$ cat config.mk
export PLATFORM = ihp-sg13g2
export DESIGN_NAME = chip_select_sequencer
export DESIGN_NICKNAME = d
export VERILOG_FILES = /design/src/rtl/pine_bus_pkg.sv /design/src/rtl/cs_wait_regfile.sv /design/src/rtl/chip_select_sequencer.sv
export SDC_FILE = /design/constraint.sdc
export NUM_CORES = 1
export LEC_CHECK = 0
export BUFFER_PORTS_ARGS = -buffer_cell sg13g2_buf_4
export CAP_MARGIN = 20
export CORE_MARGIN = 20
export CORE_UTILIZATION = 50
export DETAILED_ROUTE_END_ITERATION = 7
export MAX_ROUTING_LAYER = Metal4
export PLACE_DENSITY_LB_ADDON = 0.2
export SLEW_MARGIN = 20
export SYNTH_ARGS = -nofsm -noshare
export SYNTH_HDL_FRONTEND = slang
export SYNTH_SLANG_ARGS = --single-unit
export TNS_END_PERCENT = 20
$ cat constraint.sdc
create_clock -name clk -period 1.8 [get_ports clk]
set_input_delay 0.09 -clock clk [delete_from_list [all_inputs] [get_ports clk]]
set_output_delay 0.09 -clock clk [all_outputs]
set_load 0.02 [all_outputs]
$ cat src/rtl/pine_bus_pkg.sv
// Shared types and constants for the chip-select bus sequencer.
// Region indices follow the board memory map, decoded from addr[15:13].
package pine_bus_pkg;

    localparam int REGION_W    = 3;
    localparam int WAIT_W      = 4;
    localparam int NUM_REGIONS = 8;

    typedef enum logic [1:0] {
        ST_IDLE   = 2'd0,
        ST_SETUP  = 2'd1,
        ST_STROBE = 2'd2,
        ST_HOLD   = 2'd3
    } cs_state_e;

    localparam logic [REGION_W-1:0] REGION_ROM   = 3'd0;
    localparam logic [REGION_W-1:0] REGION_RAM0  = 3'd1;
    localparam logic [REGION_W-1:0] REGION_RAM1  = 3'd2;
    localparam logic [REGION_W-1:0] REGION_RAM2  = 3'd3;
    localparam logic [REGION_W-1:0] REGION_FLASH = 3'd4;
    localparam logic [REGION_W-1:0] REGION_EXP0  = 3'd5;
    localparam logic [REGION_W-1:0] REGION_EXP1  = 3'd6;
    localparam logic [REGION_W-1:0] REGION_IO    = 3'd7;

    function automatic int max3(input int a, input int b, input int c);
        int m;
        m = (a > b) ? a : b;
        return (m > c) ? m : c;
    endfunction

endpackage

$ cat src/rtl/cs_wait_regfile.sv
// Per-region wait-state register file: one 4-bit entry per region,
// synchronous write, combinational read of the region being accepted.
module cs_wait_regfile
    import pine_bus_pkg::*;
#(
    parameter logic [WAIT_W-1:0] WAIT_RST = 4'd3
) (
    input  logic                clk,
    input  logic                rst_n,
    input  logic                wr_en,
    input  logic [REGION_W-1:0] wr_sel,
    input  logic [WAIT_W-1:0]   wr_data,
    input  logic [REGION_W-1:0] rd_sel,
    output logic [WAIT_W-1:0]   rd_data
);

    logic [WAIT_W-1:0] wait_r [NUM_REGIONS];

    // Register array update; a read in the same cycle as a write sees the old value.
    always_ff @(posedge clk or negedge rst_n) begin
        if (!rst_n) begin
            for (int i = 0; i < NUM_REGIONS; i++) begin
                wait_r[i] <= WAIT_RST;
            end
        end else if (wr_en) begin
            wait_r[wr_sel] <= wr_data;
        end
    end

    assign rd_data = wait_r[rd_sel];

endmodule

$ cat src/rtl/chip_select_sequencer.sv
// Bus-cycle sequencer for the SN74F138 chip-select decoder: SETUP, STROBE
// and HOLD phases with a per-region programmable strobe length.
module chip_select_sequencer
    import pine_bus_pkg::*;
#(
    parameter int                SETUP_CYC = 1,
    parameter int                HOLD_CYC  = 1,
    parameter logic [WAIT_W-1:0] WAIT_RST  = 4'd3
) (
    input  logic                clk,
    input  logic                rst_n,
    input  logic                req,
    input  logic                req_we,
    input  logic [15:0]         req_addr,
    output logic                ack,
    output logic                busy,
    output logic [REGION_W-1:0] dec_abc,
    output logic                dec_g1,
    output logic                dec_g2_n,
    output logic                oe_n,
    output logic                we_n,
    input  logic                cfg_we,
    input  logic [REGION_W-1:0] cfg_sel,
    input  logic [WAIT_W-1:0]   cfg_wait
);

    localparam int CNT_MAX = max3(SETUP_CYC, HOLD_CYC, 16);
    localparam int CNT_W   = $clog2(CNT_MAX);
    localparam logic [CNT_W-1:0] SETUP_LOAD = CNT_W'(SETUP_CYC - 1);
    localparam logic [CNT_W-1:0] HOLD_LOAD  = CNT_W'(HOLD_CYC - 1);
    localparam logic [CNT_W-1:0] CNT_ONE    = CNT_W'(1'b1);

    cs_state_e           state_r, state_s;
    logic [CNT_W-1:0]    cnt_r, cnt_s;
    logic [REGION_W-1:0] region_r, region_s;
    logic                we_r, we_s;
    logic [WAIT_W-1:0]   wcnt_r, wcnt_s;
    logic [WAIT_W-1:0]   wait_rd_s;

    logic                ack_s, busy_s, g1_s, oe_n_s, we_n_s;
    logic [REGION_W-1:0] abc_s;

    logic unused_addr_s;
    assign unused_addr_s = ^req_addr[12:0];

    cs_wait_regfile #(
        .WAIT_RST (WAIT_RST)
    ) u_wait_regfile (
        .clk     (clk),
        .rst_n   (rst_n),
        .wr_en   (cfg_we),
        .wr_sel  (cfg_sel),
        .wr_data (cfg_wait),
        .rd_sel  (req_addr[15:13]),
        .rd_data (wait_rd_s)
    );

    // Next-state and phase-counter logic; the counter counts down to zero in each phase.
    always_comb begin
        state_s  = state_r;
        cnt_s    = cnt_r;
        region_s = region_r;
        we_s     = we_r;
        wcnt_s   = wcnt_r;
        case (state_r)
            ST_IDLE: begin
                if (req) begin
                    region_s = req_addr[15:13];
                    we_s     = req_we;
                    wcnt_s   = wait_rd_s;
                    cnt_s    = SETUP_LOAD;
                    state_s  = ST_SETUP;
                end else begin
                    state_s  = ST_IDLE;
                end
            end
            ST_SETUP: begin
                if (cnt_r == '0) begin
                    cnt_s   = CNT_W'(wcnt_r);
                    state_s = ST_STROBE;
                end else begin
                    cnt_s   = cnt_r - CNT_ONE;
                end
            end
            ST_STROBE: begin
                if (cnt_r == '0) begin
                    cnt_s   = HOLD_LOAD;
                    state_s = ST_HOLD;
                end else begin
                    cnt_s   = cnt_r - CNT_ONE;
                end
            end
            ST_HOLD: begin
                if (cnt_r == '0) begin
                    state_s = ST_IDLE;
                end else begin
                    cnt_s   = cnt_r - CNT_ONE;
                end
            end
            default: begin
                state_s = ST_IDLE;
                cnt_s   = '0;
            end
        endcase
    end

    // Output values for the coming cycle, derived from the next state so they register in step with it.
    always_comb begin
        busy_s = 1'b0;
        abc_s  = region_s;
        g1_s   = 1'b0;
        oe_n_s = 1'b1;
        we_n_s = 1'b1;
        ack_s  = 1'b0;
        if (state_s != ST_IDLE) begin
            busy_s = 1'b1;
        end else begin
            busy_s = 1'b0;
        end
        if (state_s == ST_STROBE) begin
            g1_s   = 1'b1;
            oe_n_s = we_s;
            we_n_s = !we_s;
        end else begin
            g1_s   = 1'b0;
            oe_n_s = 1'b1;
            we_n_s = 1'b1;
        end
        if ((state_s == ST_HOLD) && (cnt_s == '0)) begin
            ack_s = 1'b1;
        end else begin
            ack_s = 1'b0;
        end
    end

    // State, transaction context and registered pin outputs.
    always_ff @(posedge clk or negedge rst_n) begin
        if (!rst_n) begin
            state_r  <= ST_IDLE;
            cnt_r    <= '0;
            region_r <= 3'd0;
            we_r     <= 1'b0;
            wcnt_r   <= 4'd0;
            ack      <= 1'b0;
            busy     <= 1'b0;
            dec_abc  <= 3'd0;
            dec_g1   <= 1'b0;
            dec_g2_n <= 1'b1;
            oe_n     <= 1'b1;
            we_n     <= 1'b1;
        end else begin
            state_r  <= state_s;
            cnt_r    <= cnt_s;
            region_r <= region_s;
            we_r     <= we_s;
            wcnt_r   <= wcnt_s;
            ack      <= ack_s;
            busy     <= busy_s;
            dec_abc  <= abc_s;
            dec_g1   <= g1_s;
            dec_g2_n <= !g1_s;
            oe_n     <= oe_n_s;
            we_n     <= we_n_s;
        end
    end

endmodule

==> run summary, run 1 <==
status -> completed
Synth top area share -> 59.67%
Commonest cells post-synth -> dfrbpq_1, mux2_1, nor2_1
origin of the critical flop-to-flop path -> state_r[0]$_DFF_PN0_
worst-margin pin slew -> 0.4027 ns
Metal3 wire length -> 2688 µm
cells after synthesis -> 190
Final Non-Filler Cells -> 233
most crowded layer after global routing -> Metal2
nets@finish -> 259
clock-pin slew on the worst setup and hold paths -> 0.05 ns
RePlAce Congestion -> 0.6028
largest net degree at the start of global routing -> 9
critical path cell sequence -> nor2_2 -> nand2_1 -> buf_1 -> mux2_1
Post-DRT Antenna Nets -> 0
Tot GR Track Use -> 7.771%
DIE AREA -> 0.01753 mm²
Metal4 Use GR -> 0%
share of cells above drive strength 1 -> 15.45%
pre-CTS setup slack -> 0.7403 ns
antenna diode count -> 0
clock root buffer -> buf_4
Hold WC Path Type -> in2reg
# setup viols final -> 0
power per standard cell area -> 690.8 mW/mm²
Critical Path AT -> 1.19 ns
DRT iter0 DRCs -> 108
power share of the clock group -> 13.1%
later-pin clock latency in the skew report -> 0.23 ns
final WL -> 6591 µm
core box area -> 0.008012 mm²
largest family of logic cells by synthesized area -> multiplexers
post-CTS setup buffers -> 0
Max Cap Violations -> 0
minimum clock period -> 1.075 ns
syn_nets -> 218
compound-cell area share of the yosys netlist -> 6.840%
Final Hold Fails -> 0
H-tree levels -> 3
CTS resizes -> 0
drt first pass iters -> 4
Sink Count -> 52
startpoint types -> flop
area share of and/or/nand/nor cells after synthesis -> 10.50%
vias in the first global route -> 1658
Syn Std Cell Area -> 0.004269 mm²
final worst setup slack -> 0.7254 ns
Via density -> 6.481
CP max stage delay -> 0.25 ns
Rel. slew slack -> 83.94%
crit path kind -> reg2reg
GRT Metal2 Usage -> 15.26%
number of core rows -> 23
max-fanout violation count -> 0
DR WL Metal4 -> 111 µm
# placed instances -> 220
Area growth syn-to-layout -> 11.69%
Slew Viols, Final -> 0
fmax -> 0.9306 GHz
height of the chip -> 132.4 µm
Seq cells post-synth -> 52
Hold Buf Count CTS -> 0
Critical Path RT -> 1.92 ns
total CTS buffers -> 9
post-route DRC violation count -> 0
Internal -> 2.576 mW
Die W -> 132.4 µm
RSZ-0062 raised after global routing -> false
wire per inst -> 28.29 µm
worst path bufs/invs -> 1
# port buffers -> 23
DR vias -> 1510
count leader, synth -> dfrbpq_1
mux contribution to synthesized area -> 19.47%
synth warn -> 1
Max Clock Skew -> 0.003111 ns
Final period util -> 59.70%
first-pass GRT wire length -> 10870 µm
Net Switching -> 717.4 µW
worst hold slack -> 0.01941 ns
maximum clock insertion buffer count -> 2
Worst IR Drop VDD -> 0.01357 V
sequential share of the synthesized area -> 59.67%
Crit. End Element -> flop
Critical Path Start -> state_r[0]$_DFF_PN0_
CTS tree -> done
Seq pwr share -> 65.4%
HPWL after detailed placement -> 5115 µm
Gate power share -> 21.5%
Most used DFF post-synth -> dfrbpq_1
grt total ovfl -> 0
CP max FO -> 7
P_leak -> 232.6 nW
initial antenna violation count -> 0
XOR/XNOR share of the synthesized area -> 0.3400%
setup TNS -> 0 ns
IO Pins -> 37
routing usage on Metal3 -> 7.984%
hold_sp -> cfg_wait[0]
area leader, netlist -> dfrbpq_1
Yosys cell types -> 23
wl on Metal2 -> 3791 µm
Sw Ratio -> 21.78%
Critical-path top delay cell -> dfrbpq_1
top post-synthesis cells by area -> dfrbpq_1, mux2_1, mux4_1, nor2_1, o21ai_1
Mapped Avg Cell Area -> 22.47 µm²
initial core utilization -> 53.28%
Largest delay share family, worst path -> simple AND/OR/NAND/NOR gates
# Taps -> 0
## placed cells by master (no fill, tap or decap), types with 2 or more instances in the layout
cell / netlist / final
buf_1: 2 / 13
nor2_2: 2 / 2
nor2b_1: 4 / 4
dfrbpq_1: 52 / 52
mux4_1: 8 / 8
a21oi_1: 13 / 13
o21ai_1: 14 / 14
nand2_1: 16 / 16
nor3_1: 2 / 2
mux2_1: 29 / 29
buf_4: 3 / 32
inv_1: 10 / 14
a22oi_1: 3 / 3
nor2_1: 18 / 18
nand2b_1: 6 / 6
## area by class of cell
class                           count  area (µm²)
Fill cell                         405        3244
Sequential cell                    52        2547
Multi-Input combinational cell    122        1586
Timing Repair Buffer               36       428.2
Clock buffer                        9       130.6
Inverter                           10       54.43
Clock inverter                      4       21.77
## power groups by stage
stage,logic (mW),registers [mW],clock network (mW)
6_report,0.707,2.15,0.431
5_1_grt,0.778,2.19,0.484
4_1_cts,0.709,2.16,0.446
3_5_place_dp,0.706,2.18,0
3_3_place_gp,0.680,2.16,0
2_1_floorplan,0.481,2.15,0
## logic make-up (layout without fill, tap and decap cells)
family	after synthesis	in the layout
AO/OA/AOI/OAI	31	31
XOR/XNOR	1	1
buffers and inverters	16	59
flip-flops	52	52
multiplexers	37	37
AND/OR/NAND/NOR	53	53
## final timing paths
kind	to	cells after the start	slack (ns)
max reg2reg	region_r[1]$_DFFE_PN0P_	4	0.73
min reg2reg	oe_n$_DFF_PN1_	1	0.27
min in group asynchronous	u_wait_regfile.wait_r[14]$_DFFE_PN0P_	1	0.04
max in group asynchronous	u_wait_regfile.wait_r[17]$_DFFE_PN1P_	3	1.27
max	region_r[1]$_DFFE_PN0P_	4	0.73
min	u_wait_regfile.wait_r[20]$_DFFE_PN1P_	2	0.02
## stage by stage
step / utilization, % / cell area (µm²) / power [mW]
detailed placement: 57.61 / 4616 / 2.886
floorplan: - / 4269 / 2.634
CTS: 59.51 / 4768 / 3.314
global placement: 57.61 / 4616 / 2.842
global route: 59.51 / 4768 / 3.447
finish: 59.51 / 4768 / 3.294
## routing by layer
layer | share of wire [%] | vias to the layer above
Metal3 | 41 | 28
Metal1 | - | 802
Metal4 | 1.7 | 0
Metal2 | 58 | 680
Metal5 | 0 | -
## flip-flops by register name, indices dropped and copies added (netlist names)
| signal | count |
|---|---|
| state_r | 2 |
| dec_g1 | 1 |
| we_n | 1 |
| u_wait_regfile.wait_r | 32 |
| region_r | 3 |
| busy | 1 |
| wcnt_r | 4 |
| ack | 1 |
| cnt_r | 4 |
| oe_n | 1 |
| we_r | 1 |
| dec_g2_n | 1 |
(Power assumes the default switching activity.)
==> run 2: changes to the inputs <==
==> constraint.sdc (replaced) <==
create_clock -name clk -period 1.06 [get_ports clk]
set_input_delay 0.053 -clock clk [delete_from_list [all_inputs] [get_ports clk]]
set_output_delay 0.053 -clock clk [all_outputs]
set_load 0.02 [all_outputs]
==> run summary, run 2 (synthesized netlist as in run 1, its figures left out) <==
Critical Path AT -> 1.09 ns (was 1.19 ns)
DRT iter0 DRCs -> 139 (was 108)
Final Hold Fails -> 0 (unchanged)
nets@finish -> 268 (was 259)
# Taps -> 0 (unchanged)
P_leak -> 229.2 nW (was 232.6 nW)
worst-margin pin slew -> 0.3015 ns (was 0.4027 ns)
height of the chip -> 132.4 µm (unchanged)
DR vias -> 1580 (was 1510)
most frequent cells in the layout -> dfrbpq_1, buf_4, mux2_1 (unchanged)
Sink Count -> 52 (unchanged)
Rel. slew slack -> 87.98% (was 83.94%)
Tot GR Track Use -> 7.666% (was 7.771%)
CTS tree -> done (unchanged)
max-fanout violation count -> 0 (unchanged)
Slew Viols, Final -> 0 (unchanged)
later-pin clock latency in the skew report -> 0.24 ns (was 0.23 ns)
post-CTS setup buffers -> 0 (unchanged)
most common cell after layout, fill and taps aside -> dfrbpq_1 (unchanged)
Die W -> 132.4 µm (unchanged)
grt total ovfl -> 0 (unchanged)
# port buffers -> 23 (unchanged)
Final Non-Filler Cells -> 242 (was 233)
vias in the first global route -> 1674 (was 1658)
Largest regs -> u_wait_regfile.wait_r: 32 flops, cnt_r: 4 flops, wcnt_r: 4 flops (unchanged)
largest net degree at the start of global routing -> 9 (unchanged)
CTS resizes -> 0 (unchanged)
RSZ-0062 raised after global routing -> false (unchanged)
Max Clock Skew -> 0.004495 ns (was 0.003111 ns)
initial antenna violation count -> 0 (unchanged)
clock-pin slew on the worst setup and hold paths -> 0.05 ns (about the same)
crit path kind -> reg2reg (unchanged)
Final period util -> 92.78% (was 59.70%)
Via density -> 6.529 (was 6.481)
Placed Area -> 0.004676 mm² (was 0.004616 mm²)
Critical Path RT -> 1.17 ns (was 1.92 ns)
post-route DRC violation count -> 0 (unchanged)
minimum clock period -> 0.9835 ns (was 1.075 ns)
final WL -> 6511 µm (was 6591 µm)
pre-CTS setup slack -> 0.09119 ns (was 0.7403 ns)
CP max FO -> 6 (was 7)
register area -> 0.002547 mm² (unchanged)
initial core utilization -> 53.28% (unchanged)
area occupied by multi-input gates -> 0.001586 mm² (unchanged)
Crit. End Element -> flop (unchanged)
most crowded layer after global routing -> Metal2 (unchanged)
maximum clock insertion buffer count -> 2 (unchanged)
startpoint types -> flop (unchanged)
power per standard cell area -> 1149 mW/mm² (was 690.8 mW/mm²)
status -> completed (unchanged)
# setup viols final -> 0 (unchanged)
wire per inst -> 26.90 µm (was 28.29 µm)
share of cells above drive strength 1 -> 15.70% (was 15.45%)
RePlAce Congestion -> 0.6299 (was 0.6028)
Worst IR Drop VDD -> 0.01404 V (was 0.01357 V)
DIE AREA -> 0.01753 mm² (unchanged)
HPWL after detailed placement -> 5075 µm (was 5115 µm)
CP max stage delay -> 0.29 ns (was 0.25 ns)
setup TNS -> 0 ns (unchanged)
# placed instances -> 225 (was 220)
FILL cells -> 389 (was 405)
Top reg by flops -> u_wait_regfile.wait_r (unchanged)
drt first pass iters -> 4 (unchanged)
critical path cell sequence -> or4_1 -> nor2_2 -> a22oi_1 -> o21ai_1 (was nor2_2 -> nand2_1 -> buf_1 -> mux2_1)
core box area -> 0.008012 mm² (unchanged)
total CTS buffers -> 9 (unchanged)
Metal4 Use GR -> 0.1076% (was 0%)
H-tree levels -> 3 (unchanged)
reg2reg setup slack -> 0.08 ns (was 0.73 ns)
GRT Metal2 Usage -> 15.34% (was 15.26%)
clock root buffer -> buf_4 (unchanged)
Max Cap Violations -> 0 (unchanged)
Hold Buf Count CTS -> 2 (was 0)
IO Pins -> 37 (unchanged)
final worst setup slack -> 0.07650 ns (was 0.7254 ns)
routing usage on Metal3 -> 7.581% (was 7.984%)
fmax -> 1.017 GHz (was 0.9306 GHz)
Largest register FFs -> 32 (unchanged)
antenna diode count -> 0 (unchanged)
Area growth syn-to-layout -> 14.62% (was 11.69%)
Post-DRT Antenna Nets -> 0 (unchanged)
number of core rows -> 23 (unchanged)
Hold WC Path Type -> in2reg (unchanged)
Critical-path top delay cell -> or4_1 (was dfrbpq_1)
Finished Cell Area -> 0.004893 mm² (was 0.004768 mm²)
first-pass GRT wire length -> 10580 µm (was 10870 µm)
run 2: final timing paths:
path / from / endpoint / cells past startpoint
worst min register to register: we_r$_DFF_PN0_ / oe_n$_DFF_PN1_ / 1
worst min-delay path: cfg_wait[3] / u_wait_regfile.wait_r[11]$_DFFE_PN0P_ / 2
worst max register to register: cnt_r[0]$_DFF_PN0_ / cnt_r[3]$_DFF_PN0_ / 4
worst max-delay path: cnt_r[0]$_DFF_PN0_ / cnt_r[3]$_DFF_PN0_ / 4
min in group asynchronous: rst_n / u_wait_regfile.wait_r[5]$_DFFE_PN1P_ / 2
max in group asynchronous: rst_n / u_wait_regfile.wait_r[6]$_DFFE_PN0P_ / 4
run 2: through the flow:
| step | utilization [%] | hold slack (ns) | total power [mW] |
|---|---|---|---|
| final | 61.07 | 0.03026 | 5.621 |
| after floorplan | - | 0.1251 | 4.473 |
| after detailed placement | 58.36 | 0.2288 | 4.917 |
| after CTS | 60.67 | 0.001209 | 5.658 |
| after global placement | 58.36 | 0.2214 | 4.826 |
| after global routing | 61.07 | 0.004659 | 5.891 |
run 2: power breakdown:
| group | switching (mW) | internal, mW | total, mW |
|---|---|---|---|
| combinational | 0.591 | 0.647 | 1.24 |
| clock | 0.418 | 0.324 | 0.743 |
| sequential | 0.220 | 3.42 | 3.64 |
run 2: cell type report:
class                           count  area share, %
Clock buffer                        9          2.670
Clock inverter                      4         0.4449
Inverter                           10          1.112
Multi-Input combinational cell    122          32.41
Sequential cell                    52          52.06
Timing Repair Buffer               45          11.31
run 2: per-layer routing:
metal / wire length (µm) / share of wire, %
Metal5: 0 / 0
Metal4: 280 / 4.3
Metal3: 2654 / 41
Metal2: 3576 / 55
run 2: worst max-delay path: cells and delay by family (launching register included):
kind / cells / cell delay (ns)
compound gates: 2 / 0.19
flops: 1 / 0.23
simple gates: 2 / 0.44
